$ cat src/rtl/drum_event_spi_tx_if.sv
// Bus bundle for drum_event_spi_tx: trigger input, SPI slave pins and
// FIFO status. The master modport is the environment side (trigger
// source plus SPI master); the slave modport is the event serializer.
interface drum_event_spi_tx_if #(
    parameter int DEPTH = 8
);
    localparam int CW = $clog2(DEPTH) + 1;

    logic          trig_valid;
    logic [3:0]    trig_code;
    logic          sck;
    logic          cs_n;
    logic          sdo;
    logic          event_irq;
    logic [CW-1:0] fifo_count;
    logic          fifo_full;
    logic          overflow;

    modport master (
        output trig_valid, trig_code, sck, cs_n,
        input  sdo, event_irq, fifo_count, fifo_full, overflow
    );

    modport slave (
        input  trig_valid, trig_code, sck, cs_n,
        output sdo, event_irq, fifo_count, fifo_full, overflow
    );
endinterface

$ cat src/rtl/drum_event_spi_tx.sv
// Drum event serializer: buffers one-cycle drum trigger events in a small
// FIFO and hands them to an MCU over SPI (mode 0, FPGA is the slave), one
// byte per event. Byte = {1, ovf, 00, code} for a popped entry, 8'h00 when
// the FIFO was empty at load time. SCK and CS_N are oversampled in the clk
// domain, so f_clk must be at least 8x f_sck.
module drum_event_spi_tx #(
    parameter int DEPTH       = 8,
    parameter int SYNC_STAGES = 2
) (
    input logic                 clk,
    input logic                 rst_n,
    drum_event_spi_tx_if.slave  bus
);

    localparam int            AW         = $clog2(DEPTH);
    localparam int            CW         = AW + 1;
    localparam logic [CW-1:0] FULL_COUNT = CW'(DEPTH);

    typedef enum logic [1:0] {
        ST_IDLE,
        ST_LOAD,
        ST_SHIFT
    } state_t;

    // ------------------------------------------------------------------
    // SPI input synchronizers and edge detection
    // ------------------------------------------------------------------
    logic [SYNC_STAGES-1:0] sck_sync;
    logic [SYNC_STAGES-1:0] cs_sync;
    logic                   sck_prev;
    logic                   cs_prev;
    logic                   sck_s;
    logic                   cs_s;
    logic                   sck_fall;
    logic                   cs_fall;
    logic                   cs_rise;

    // Shift SCK/CS_N through the synchronizer chains; remember last sample.
    // CS_N chain resets to the deasserted (high) level so reset release
    // never looks like a chip-select fall.
    always_ff @(posedge clk or negedge rst_n) begin
        if (!rst_n) begin
            sck_sync <= '0;
            cs_sync  <= '1;
            sck_prev <= 1'b0;
            cs_prev  <= 1'b1;
        end else begin
            // NOTE: sequential state uses non-blocking assignments so every
            // flop samples the pre-edge value of its neighbours.
            sck_sync <= {sck_sync[SYNC_STAGES-2:0], bus.sck};
            cs_sync  <= {cs_sync[SYNC_STAGES-2:0], bus.cs_n};
            sck_prev <= sck_sync[SYNC_STAGES-1];
            cs_prev  <= cs_sync[SYNC_STAGES-1];
        end
    end

    assign sck_s    = sck_sync[SYNC_STAGES-1];
    assign cs_s     = cs_sync[SYNC_STAGES-1];
    assign sck_fall = sck_prev & ~sck_s;
    assign cs_fall  = cs_prev & ~cs_s;
    assign cs_rise  = ~cs_prev & cs_s;

    // ------------------------------------------------------------------
    // Event FIFO
    // ------------------------------------------------------------------
    state_t        state_q;
    state_t        state_d;

    logic [3:0]    mem [DEPTH];
    logic [AW-1:0] wr_ptr;
    logic [AW-1:0] rd_ptr;
    logic [CW-1:0] count_q;
    logic [CW-1:0] count_d;
    logic          full_q;
    logic          irq_q;
    logic          overflow_q;

    logic          is_full;
    logic          pop;
    logic          push;
    logic          drop;
    logic [7:0]    load_byte;

    // A load pops whenever something is queued; a pop in the same cycle
    // frees the slot for a push arriving at full, so that push is kept.
    assign is_full   = (count_q == FULL_COUNT);
    assign pop       = (state_q == ST_LOAD) && (count_q != '0);
    assign push      = bus.trig_valid && (!is_full || pop);
    assign drop      = bus.trig_valid && is_full && !pop;
    assign count_d   = count_q + CW'(push) - CW'(pop);
    assign load_byte = pop ? {1'b1, overflow_q, 2'b00, mem[rd_ptr]} : 8'h00;

    // Entry storage: write-only port, contents are don't-care until pushed.
    // NOTE: the storage array has no reset; validity is tracked solely by
    // the pointers and count, which are reset.
    always_ff @(posedge clk) begin
        if (push) begin
            mem[wr_ptr] <= bus.trig_code;
        end
    end

    // Pointers, occupancy and registered status flags (next-count based).
    always_ff @(posedge clk or negedge rst_n) begin
        if (!rst_n) begin
            wr_ptr     <= '0;
            rd_ptr     <= '0;
            count_q    <= '0;
            full_q     <= 1'b0;
            irq_q      <= 1'b0;
            overflow_q <= 1'b0;
        end else begin
            if (push) begin
                wr_ptr <= wr_ptr + AW'(1);
            end
            if (pop) begin
                rd_ptr <= rd_ptr + AW'(1);
            end
            count_q <= count_d;
            full_q  <= (count_d == FULL_COUNT);
            irq_q   <= (count_d != '0);
            // A drop in the reporting cycle wins, so that loss is not hidden.
            if (drop) begin
                overflow_q <= 1'b1;
            end else if (pop) begin
                overflow_q <= 1'b0;
            end
        end
    end

    // ------------------------------------------------------------------
    // SPI transmit state machine
    // ------------------------------------------------------------------
    logic [7:0] shreg_q;
    logic [7:0] shreg_d;
    logic [2:0] bit_cnt_q;
    logic [2:0] bit_cnt_d;
    logic       sdo_q;
    logic       sdo_d;

    // Next state, shift register and MISO value; CS_N rise overrides all.
    always_comb begin
        // NOTE: every variable gets a default first so no path leaves it
        // unassigned, which would otherwise infer a latch.
        state_d   = state_q;
        shreg_d   = shreg_q;
        bit_cnt_d = bit_cnt_q;

        unique case (state_q)
            ST_IDLE: begin
                if (cs_fall) begin
                    state_d = ST_LOAD;
                end
            end
            ST_LOAD: begin
                shreg_d   = load_byte;
                bit_cnt_d = '0;
                state_d   = ST_SHIFT;
            end
            ST_SHIFT: begin
                if (sck_fall) begin
                    shreg_d   = {shreg_q[6:0], 1'b0};
                    bit_cnt_d = bit_cnt_q + 3'd1;
                    if (bit_cnt_q == 3'd7) begin
                        state_d = ST_LOAD;
                    end
                end
            end
            default: begin
                state_d = ST_IDLE;
            end
        endcase

        // Deselect aborts any byte in flight; a popped byte is not re-queued.
        if (cs_rise) begin
            state_d   = ST_IDLE;
            bit_cnt_d = '0;
        end

        sdo_d = (state_d == ST_SHIFT) ? shreg_d[7] : 1'b0;
    end

    // State, shift register, bit counter and registered MISO.
    always_ff @(posedge clk or negedge rst_n) begin
        if (!rst_n) begin
            state_q   <= ST_IDLE;
            shreg_q   <= 8'h00;
            bit_cnt_q <= '0;
            sdo_q     <= 1'b0;
        end else begin
            state_q   <= state_d;
            shreg_q   <= shreg_d;
            bit_cnt_q <= bit_cnt_d;
            sdo_q     <= sdo_d;
        end
    end

    assign bus.sdo        = sdo_q;
    assign bus.event_irq  = irq_q;
    assign bus.fifo_count = count_q;
    assign bus.fifo_full  = full_q;
    assign bus.overflow   = overflow_q;

endmodule

$ cat src/flat_wrapper.sv
// flat-port wrapper written by rule: the top's interface ports become plain ports
module drum_event_spi_tx_flat 
#(
    parameter int DEPTH       = 8,
    parameter int SYNC_STAGES = 2
)
  (clk, rst_n, bus_trig_valid, bus_trig_code, bus_sck, bus_cs_n, bus_sdo, bus_event_irq, bus_fifo_count, bus_fifo_full, bus_overflow);
  drum_event_spi_tx_if #(.DEPTH(DEPTH)) bus_i ();
  input logic clk;
  input logic rst_n;
  input wire logic [$bits(bus_i.trig_valid)-1:0] bus_trig_valid;
  input wire logic [$bits(bus_i.trig_code)-1:0] bus_trig_code;
  input wire logic [$bits(bus_i.sck)-1:0] bus_sck;
  input wire logic [$bits(bus_i.cs_n)-1:0] bus_cs_n;
  output wire logic [$bits(bus_i.sdo)-1:0] bus_sdo;
  output wire logic [$bits(bus_i.event_irq)-1:0] bus_event_irq;
  output wire logic [$bits(bus_i.fifo_count)-1:0] bus_fifo_count;
  output wire logic [$bits(bus_i.fifo_full)-1:0] bus_fifo_full;
  output wire logic [$bits(bus_i.overflow)-1:0] bus_overflow;
  assign bus_i.trig_valid = bus_trig_valid;
  assign bus_i.trig_code = bus_trig_code;
  assign bus_i.sck = bus_sck;
  assign bus_i.cs_n = bus_cs_n;
  assign bus_sdo = bus_i.sdo;
  assign bus_event_irq = bus_i.event_irq;
  assign bus_fifo_count = bus_i.fifo_count;
  assign bus_fifo_full = bus_i.fifo_full;
  assign bus_overflow = bus_i.overflow;
  drum_event_spi_tx #(.DEPTH(DEPTH), .SYNC_STAGES(SYNC_STAGES)) u_core (.clk(clk), .rst_n(rst_n), .bus(bus_i));
endmodule
$ cat config.mk
export PLATFORM = ihp-sg13g2
export DESIGN_NAME = drum_event_spi_tx_flat
export DESIGN_NICKNAME = d
export VERILOG_FILES = /design/src/rtl/drum_event_spi_tx_if.sv /design/src/rtl/drum_event_spi_tx.sv /design/src/flat_wrapper.sv
export SDC_FILE = /design/constraint.sdc
export NUM_CORES = 1
export LEC_CHECK = 0
export ABC_AREA = 1
export BUFFER_PORTS_ARGS = -buffer_cell sg13g2_buf_4
export CELL_PAD_IN_SITES_DETAIL_PLACEMENT = 0
export CELL_PAD_IN_SITES_GLOBAL_PLACEMENT = 2
export CORE_MARGIN = 24
export CORE_UTILIZATION = 32
export DETAILED_ROUTE_END_ITERATION = 7
export MAX_ROUTING_LAYER = Metal4
export PLACE_DENSITY = 0.7
export SETUP_SLACK_MARGIN = 0.3
export SLEW_MARGIN = 15
export SYNTH_ARGS = -nofsm -noshare
export SYNTH_HDL_FRONTEND = slang
export SYNTH_SLANG_ARGS = --single-unit
$ cat constraint.sdc
create_clock -name clk -period 1.17 [get_ports clk]
set_input_delay 0.0585 -clock clk [delete_from_list [all_inputs] [get_ports clk]]
set_output_delay 0.0585 -clock clk [all_outputs]
set_load 0.01 [all_outputs]
=== Word level (Yosys, flattened, before mapping) ===
Memory sizes are Yosys's and may differ from the RTL's.
Index checks and enable logic that the tools add are counted.
W data, S select, Z words.

* Register bits: 33
* Bits in writable memories: 32
* Bits of input ports: 9
* Output and inout port bits: 8
* Word-level logic and storage cells: 66
* Memories: 1

{| class="wikitable"
|+ Memories
! memory !! depth !! width !! read ports !! clocked after memory_dff !! wr ports !! line !! RTL
|-
| u_core.mem || 8 || 4 || 1 || 0 || 1 || drum_event_spi_tx.sv:69 || <nowiki>logic [3:0] mem [DEPTH];</nowiki>
|}

* Add/subtract/negate cells: 5
* Equality and inequality tests: 8
* Muxes and demuxes: 16
* Bitwise gates (word level): 6
* Reduce and logical (&&, ||, !) cells: 15

{| class="wikitable"
|+ Operators by type and width
! operator !! number
|-
| $mux W8 || 2
|-
| $pmux W8 S2 || 1
|-
| $add A3 B1 Y3 const B || 3
|-
| $eq A4 B4 Y1 const B || 2
|-
| $mux W2 || 4
|-
| $reduce_bool A4 Y1 || 2
|-
| $mux W3 || 2
|-
| $pmux W2 S3 || 1
|-
| $pmux W3 S2 || 1
|-
| $mux W1 || 5
|-
| $add A4 B1 Y4 || 1
|-
| $eq A2 B2 Y1 const B || 2
|-
| $logic_and A1 B1 Y1 || 4
|-
| $reduce_and A2 Y1 || 2
|-
| $reduce_bool A2 Y1 || 2
|-
| $sub A4 B1 Y4 || 1
|-
| $and A1 B1 Y1 || 3
|-
| $eq A3 B3 Y1 const B || 1
|-
| $ne A3 B1 Y1 const B || 1
|-
| $not A1 Y1 || 3
|-
| $reduce_bool A3 Y1 || 1
|-
| $eq A2 B1 Y1 const B || 1
|-
| $logic_not A1 Y1 || 2
|-
| $logic_not A2 Y1 || 1
|-
| other kinds (2) || 2
|}

=== Depth between registers and ports, before layout ===
Gate-level depths: netlist (run 1).

* Word-level depth: 7
* Gate-level depth with buffers: 11
* Mapped depth without buffers: 11

=== Worst setup path before layout (run 1) ===
No wires, ideal clock.

* Kind: register -> register
* Start point: register u_core.count_q[1], in the netlist u_core.bus.fifo_count[1]
* End point: register u_core.irq_q, in the netlist u_core.bus.event_irq
* Library setup time: 0.120 ns
* Data arrival time: 0.976 ns
* Data required time: 1.050 ns
* Slack: 0.074 ns
* Cell stages (with the launch flop): 10
* Path buffers: 0
* Clock period less this slack: 1.096 ns
* Path through: dfrbpq_1 > nor2_1 > nand2_1 > nand3_1 > xnor2_1 > nand3_1 > nand2_1 > nand2_1 > nand2_1 > nand2_1

* Word-level cells in the longest chain between the ends: 7
* Elaborated cells on any way between the ends: 9
* Those cells by class: 2 x add/sub; 1 x eq/ne; 6 x reduce/logical

{| class="wikitable"
|+ Ends and longest elaborated chain
! item !! line !! RTL
|-
| start, declared || drum_event_spi_tx.sv:72 || <nowiki>logic [CW-1:0] count_q;</nowiki>
|-
| start signal, assigned || drum_event_spi_tx.sv:118 || <nowiki>count_q <= count_d;</nowiki>
|-
| $eq A4 B4 Y1 / $reduce_bool A4 Y1 (equally long branches) || drum_event_spi_tx.sv:86, drum_event_spi_tx.sv:87 ||
|-
| $logic_not A1 Y1 / $logic_and A1 B1 Y1 (equally long branches) || drum_event_spi_tx.sv:88, drum_event_spi_tx.sv:87 ||
|-
| $logic_or A1 B1 Y1 || drum_event_spi_tx.sv:88 || <nowiki>assign push = bus.trig_valid && (!is_full || pop);</nowiki>
|-
| $logic_and A1 B1 Y1 || drum_event_spi_tx.sv:88 ||
|-
| $add A4 B1 Y4 || drum_event_spi_tx.sv:90 || <nowiki>assign count_d = count_q + CW'(push) - CW'(pop);</nowiki>
|-
| $sub A4 B1 Y4 (*) || drum_event_spi_tx.sv:90 ||
|-
| $reduce_bool A4 Y1 (*) || drum_event_spi_tx.sv:120 || <nowiki>irq_q <= (count_d != '0);</nowiki>
|-
| end signal, assigned || drum_event_spi_tx.sv:120 ||
|-
| end, declared || drum_event_spi_tx.sv:75 || <nowiki>logic irq_q;</nowiki>
|}

Mark *: on every way between the ends. The rest lies on a longest branch, timed or not.
A chain may end at the register's enable or synchronous reset.

=== Final worst setup path (run 1) ===
* Start point: register u_core.state_q[1]
* End point: register u_core.irq_q, in the netlist u_core.bus.event_irq

* Word-level cells in the longest chain between the ends: 7

{| class="wikitable"
|+ Ends and longest elaborated chain
! item !! line !! RTL
|-
| start, declared || drum_event_spi_tx.sv:66 || <nowiki>state_t state_q;</nowiki>
|-
| start signal, assigned || drum_event_spi_tx.sv:190 || <nowiki>state_q <= state_d;</nowiki>
|-
| $eq A2 B1 Y1 (*) || drum_event_spi_tx.sv:87 || <nowiki>assign pop = (state_q == ST_LOAD) && (count_q != '0);</nowiki>
|-
| $logic_and A1 B1 Y1 (*) || drum_event_spi_tx.sv:87 ||
|-
| $logic_or A1 B1 Y1 || drum_event_spi_tx.sv:88 ||
|-
| $logic_and A1 B1 Y1 || drum_event_spi_tx.sv:88 ||
|-
| $add A4 B1 Y4 || drum_event_spi_tx.sv:90 ||
|-
| $sub A4 B1 Y4 (*) || drum_event_spi_tx.sv:90 ||
|-
| $reduce_bool A4 Y1 (*) || drum_event_spi_tx.sv:120 ||
|}

Marked as above.

==> metrics.md, run 1 <==
| Metric | Value |
|---|---|
| Pwr dens | 1260 nW/um^2 |
| Simple-Gate Fraction of Synth Area | 0.237 |
| Largest family of logic cells by synthesized area | simple AND/OR/NAND/NOR gates |
| Mux cell area share after synthesis | 0 |
| Final Hold Fails | 0 |
| Largest net degree at the start of global routing | 17 |
| Worst path required time | 1.39 ns |
| Max-fanout violation count | 1 |
| Die Y | 177 um |
| GR Overflow Total | 0 |
| Failing checks | fanout limit |
| CP startpoint kind | flop |
| CTS Buffer Depth | 2 |
| CTS tree | done |
| Share of cells above drive strength 1 | 0.260 |
| Peak VDD IR | 13.5 mV |
| Drt total wl | 9500 um |
| Seq/Total Area, Yosys | 0.594 |
| Setup slack, reg-to-reg | 0.08 ns |
| Clock tree root driver cell | buf_4 |
| Fmax | 0.917 GHz |
| Fillers | 1,026 |
| Utilization after layout | 0.431 |
| N_taps | 0 |
| Wirelength per Cell | 21.3 um |
| Worst Setup Path Type | flop to flop |
| Register area | 3200 um^2 |
| TritonCTS Sinks | 65 |
| Synthesized netlist cell count | 324 |
| Worst Tran Pin Value | 0.242 ns |
| CP Launch Point | u_core.state_q[1] |
| Static leakage | 606 nW |
| CTS buffer count | 17 |
| DRT iter0 DRCs | 83 |
| Die area | 31,500 um^2 |
| RD Place Congestion | 0.553 |
| Most common cell after layout, fill and taps aside | dfrbpq_1 |
| Final Skew | 0.00256 ns |
| Status | finished with violations |
| Critical Path Sink Type | flop |
| Xor/xnor share of the synthesized area | 0.0244 |
| Final Critical Period | 1.09 ns |
| RSZ-0062 raised after global routing | true |
| Max_slew headroom | 0.903 |
| Vias in the first global route | 2,466 |
| Multi-input logic area | 2040 um^2 |
| DRT antenna net count | 0 |
| Buffers added on ports | 16 |
| # diodes | 0 |
| Num rows | 33 |
| RR Startpoint | u_core.state_q[1] |
| Initial antenna violation count | 0 |
| Fin nets | 442 |
| Most frequent cells in the layout | dfrbpq_1, nand2_1, nand3_1, inv_1, o21ai_1 |
| First-pass GRT wire length | 15,000 um |
| Distinct cells, synth | 24 |
| Avg Inst Size Synth | 16.6 um^2 |
| Via count | 2,350 |
| Initial Util | 0.333 |
| Final setup viols | 0 |
| Hold WC Path Type | input port to flop |
| Final period utilization | 0.932 |
| Critical Path AT | 1.31 ns |
| Pre-antenna DRT Iters | 4 |
| Die width | 177 um |
| R2R Path End | u_core.bus.event_irq |
| Max Cap Violations | 0 |
| Worst-Skew Late Latency | 0.33 ns |
| #FFs+latches synth | 65 |
| Worst r2r path cells | 11 |
| Final Max Tran Viols | 0 |
| Area delta synth->final | 29.4% |
| Core Footprint | 16,100 um^2 |
| CTS clk-pin slew, worst paths | 0.03 ns |
| Worst setup path end | u_core.bus.event_irq |
| Max FO, Critical Path | 4 |
| Mapped cell area | 5360 um^2 |
| HPWL Detailed | 6810 um |
| Ys Warns | 1 |
| Gr usage total | 0.0600 |
| DRC viols | 0 |
| Final setup TNS | 0 ns |
| DR vias/cell | 5.27 |
| H-Tree Depth | 4 |
| # IOs | 17 |
| Post-synthesis compound-gate area fraction | 0.0981 |
metrics by stage:
stage               instances  power, mW  instance area (um^2)  setup slack, ns  hold slack, ns
detailed placement        388       6.73                  6000          0.00467           0.151
global placement          388       6.70                  6000          0.00906           0.151
finish                    446       8.76                  6940           0.0791          0.0815
floorplan                 355       6.02                  5640            0.112          0.0907
CTS                       436       8.66                  6730           0.0694          0.0768
global route              446       9.32                  6940          -0.0314          0.0804
sequential cells by signal (all words and copies together) (netlist names):
register               cells
u_core.bus.event_irq       1
u_core.bus.fifo_full       1
u_core.sck_sync            2
u_core.cs_prev             1
u_core.sck_prev            1
u_core.bus.sdo             1
u_core.bus.fifo_count      4
u_core.wr_ptr              3
u_core.bit_cnt_q           3
u_core.cs_sync             2
u_core.state_q             2
u_core.shreg_q             8
u_core.mem                32
u_core.rd_ptr              3
u_core.bus.overflow        1
how the worst min path moves through the flow:
stage	slack [ns]	cells after the start	endpoint	startpoint
6_report	0.08	3	u_core.mem[3][1]	bus_trig_code[1]
5_1_grt	0.08	3	u_core.mem[6][0]	bus_trig_code[0]
4_1_cts	0.08	3	u_core.mem[5][3]	bus_trig_code[3]
3_5_place_dp	0.15	1	u_core.sck_sync[0]	bus_sck
3_3_place_gp	0.15	1	u_core.sck_sync[0]	bus_sck
2_1_floorplan	0.09	0	u_core.sck_sync[0]	bus_sck
area by class of cell:
type | instances | share of cell area
timing repair buffer | 68 | 0.115
clock inverter | 15 | 0.0118
sequential | 65 | 0.461
multi-input combinational | 218 | 0.295
tie | 32 | 0.0335
inverter | 31 | 0.0275
clock buffer | 17 | 0.0565
cell usage after synthesis:
cell,number,area [um^2]
nand2_1,68,494
dfrbpq_1,65,3180
nand3_1,40,363
o21ai_1,38,345
inv_1,29,158
nand2b_1,17,154
nor2_1,13,94.3
a21oi_1,11,99.8
buf_1,9,65.3
xnor2_1,6,87.1
a22oi_1,5,54.2
nand2_2,5,54.4
nor2b_1,3,27.2
xor2_1,3,43.5
inv_4,2,21.8
nor2_2,2,21.8
a21o_1,1,12.7
a21oi_2,1,14.5
and2_1,1,9.07
nand2b_2,1,14.5
nor2b_2,1,12.7
nor3_1,1,9.07
nor3_2,1,16.3
tiehi,1,7.26
cell families after synthesis:
| logic type | after synthesis |
|---|---|
| XOR/XNOR | 9 |
| AND/OR/NAND/NOR | 153 |
| AO/OA/AOI/OAI | 56 |
| flip-flops | 65 |
| buffers and inverters | 40 |
| other | 1 |
worst max-delay path, cell delays in order (launching register included):
cell      delay (ns)
dfrbpq_2        0.19
inv_4           0.03
nand2_2         0.08
inv_4           0.04
nand3_1         0.06
buf_2           0.11
xnor2_1         0.12
nand3_1         0.13
nand2_1         0.06
nand2_1         0.06
nand2_2         0.05
nand2_1         0.04
per-layer routing:
metal	track usage	up-vias	routed length (um)
Metal1	-	1305	-
Metal2	0.107	1037	5240
Metal3	0.0700	8	4230
Metal4	0	0	34
Metal5	-	-	0
power breakdown:
group | switching, mW | internal (mW)
Combinational | 1.25 | 1.12
Sequential | 0.370 | 4.28
Clock | 0.664 | 1.07
Total | 2.29 | 6.47
timing repair:
action	CTS	global route
setup buffers	12	10
cloned	0	0
resized for setup	30	30
hold buffers	4	0
endpoints found under the setup margin	57	60
endpoints found under the hold margin	6	0
pin swaps	11	11
Note: power is estimated with default switching activity, not from simulation.
==> run 2: changes to the inputs <==
- CORE_MARGIN: 24 -> 20
==> run 2 against run 1 <==
The flow finishes with violations (fanout limit, setup timing). Final cell count grew 5.4%. Cell area grew 4.8%. Worst hold slack lost 0.022 ns. Utilization grew 2.1 points. Global-route usage grew 1.0 points.
==> metrics.md, run 2 (synthesized netlist as in run 1, its figures left out) <==
| Metric | Value |
|---|---|
| Drt total wl | 10,200 um (+7.5%) |
| Post-Place Cell Area | 5970 um^2 (-0.45%) |
| Final setup viols | 1 (+1) |
| Num rows | 33 (unchanged) |
| Fmax | 0.853 GHz (-7.0%) |
| CTS buffer count | 17 (unchanged) |
| Share of cells above drive strength 1 | 0.279 (+0.0186) |
| Final Max Tran Viols | 0 (unchanged) |
| Most common cell after layout, fill and taps aside | dfrbpq_1 |
| Peak VDD IR | 20.5 mV (+52%) |
| N_taps | 0 (unchanged) |
| Core Footprint | 16,100 um^2 (unchanged) |
| Initial Util | 0.333 (unchanged) |
| CTS tree | done |
| Pwr dens | 1250 nW/um^2 (-0.91%) |
| Metal4 wire len | 220 um (+550%) |
| Critical Path Sink Type | flop |
| Final Critical Period | 1.17 ns (+0.0818 ns) |
| Wirelength per Cell | 21.7 um (+2.0%) |
| Design area | 7270 um^2 (+4.8%) |
| Vias in the first global route | 2,611 (+5.9%) |
| WHS Endpoint | u_core.bus.fifo_count[1] |
| Fin nets | 466 (+5.4%) |
| Initial antenna violation count | 0 (unchanged) |
| Final Skew | 0.00621 ns (+0.00365 ns) |
| R2R Path End | u_core.bus.overflow |
| # diodes | 0 (unchanged) |
| Die width | 169 um (-4.5%) |
| Gr usage total | 0.0705 (+0.0105) |
| Status | finished with violations |
| Max_slew headroom | 0.905 (+0.00148) |
| CP startpoint kind | flop |
| Critical Path AT | 1.38 ns (+0.07 ns) |
| Worst hold path startpoint | bus_trig_valid |
| Area delta synth->final | 35.5% |
| Max reg flops | 32 (unchanged) |
| Worst Setup Path Type | flop to flop |
| Buffers added on ports | 16 (unchanged) |
| Worst path required time | 1.38 ns (about the same) |
| Clock tree root driver cell | buf_4 |
| Worst r2r path cells | 12 (+1) |
| RD Place Congestion | 0.567 (+2.6%) |
| DR vias/cell | 5.30 (+0.63%) |
| TritonCTS Sinks | 65 (unchanged) |
| Max-fanout violation count | 1 (unchanged) |
| DRT iter0 DRCs | 88 (+6.0%) |
| Via count | 2,492 (+6.0%) |
| DR WL Metal3 | 4370 um (+3.4%) |
| Max FO, Critical Path | 3 (-1) |
| Die area | 28,700 um^2 (-8.8%) |
| Setup WS post-layout | -0.00268 ns (-0.0818 ns) |
| GR Overflow Total | 0 (unchanged) |
| RR Startpoint | u_core.state_q[1] |
| Hold WC Path Type | input port to flop |
| First-pass GRT wire length | 16,000 um (+6.6%) |
| Worst Tran Pin Value | 0.238 ns (-0.00370 ns) |
| Worst Hold Depth | 4 (+1) |
| Setup slack, reg-to-reg | -0.003 ns (-0.08 ns) |
| HPWL Detailed | 6650 um (-2.3%) |
| Largest net degree at the start of global routing | 17 (unchanged) |
| Static leakage | 597 nW (-1.6%) |
| H-Tree Depth | 4 (unchanged) |
| DRC viols | 0 (unchanged) |
| Pre-CTS WS | -0.00451 ns (-0.00918 ns) |
| Final period utilization | 1.00 (+0.0699) |
| Utilization after layout | 0.451 (+0.0205) |
| Failing checks | fanout limit, setup timing |
| Max Cap Violations | 0 (unchanged) |
| CTS clk-pin slew, worst paths | 0.03 ns (about the same) |
| Worst-Skew Late Latency | 0.34 ns (about the same) |
| DRT antenna net count | 0 (unchanged) |
| Die Y | 169 um (-4.5%) |
| RSZ-0062 raised after global routing | true |
| Final Hold Fails | 0 (unchanged) |
| # IOs | 17 (unchanged) |
| CTS Buffer Depth | 2 (unchanged) |
| Metal2 Routed Length | 5620 um (+7.3%) |
| Most flop-heavy register | u_core.mem |
| Most frequent cells in the layout | dfrbpq_1, buf_1, nand2_1, nand3_1, o21ai_1 |
| Pre-antenna DRT Iters | 4 (unchanged) |
run 2: cell count changes in the layout (fill, tap and decap cells not counted), moves of 3 or more:
| cell | change |
|---|---|
| buf_2 | -3 |
| nand2_2 | +9 |
| nand2_1 | -9 |
| buf_1 | +22 |
| buf_8 | +7 |
| inv_4 | +3 |
run 2: how the worst max path moves through the flow:
stage	startpoint	end	slack, ns	depth (start not counted)
after floorplan	u_core.state_q[1]	u_core.bus.event_irq	0.11	10
after global placement	u_core.bus.fifo_count[0]	u_core.bus.event_irq	-0.007	10
after detailed placement	u_core.state_q[1]	u_core.mem[3][2]	-0.005	8
after CTS	u_core.bus.fifo_count[3]	u_core.bus.overflow	0.06	12
after global routing	u_core.state_q[1]	u_core.bus.event_irq	-0.06	10
final	u_core.state_q[1]	u_core.bus.overflow	-0.003	12
run 2: power breakdown:
part / switching [mW] / internal, mW
clock: 0.676 / 1.07
combinational: 1.38 / 1.31
sequential: 0.374 / 4.28
total: 2.43 / 6.66
run 2: worst max-delay path: stages, from the launching register on:
cell      delay, ns
dfrbpq_2       0.20
inv_4          0.03
nand2_2        0.06
nand3_1        0.12
buf_1          0.10
buf_1          0.07
buf_1          0.07
buf_1          0.07
buf_1          0.07
buf_1          0.06
buf_1          0.06
buf_1          0.06
o21ai_1        0.07
run 2: through the flow:
stage | cells | setup TNS (ns) | power, mW | hold slack (ns)
floorplan | 355 | 0 | 6.02 | 0.0907
global placement | 385 | -0.00655 | 6.70 | 0.151
detailed placement | 385 | -0.00536 | 6.71 | 0.151
CTS | 452 | 0 | 8.83 | 0.00772
global route | 470 | -0.442 | 9.64 | 0.0633
finish | 470 | -0.00268 | 9.09 | 0.0595
run 2: cell type report:
| cell class | instances | area (um^2) |
|---|---|---|
| Fill cell | 982 | 8840 |
| Clock inverter | 15 | 81.6 |
| Clock buffer | 17 | 392 |
| Multi-Input combinational cell | 218 | 2090 |
| Sequential cell | 65 | 3200 |
| Timing Repair Buffer | 92 | 1070 |
| Tie cell | 32 | 232 |
| Inverter | 31 | 203 |
run 2: per-layer routing:
metal,GRT usage,up-vias,part of all wire
Metal1,-,1354,-
Metal3,0.0819,35,0.43
Metal5,-,-,0
Metal2,0.124,1103,0.55
Metal4,0.00161,0,0.022
run 2: repair_timing:
action | CTS | global route
resized for setup | 50 | 42
setup endpoints to repair | 57 | 59
endpoints found under the hold margin | 5 | 0
setup buffers | 31 | 18
hold buffers | 4 | 0
gates cloned | 0 | 0
pin swaps | 19 | 16
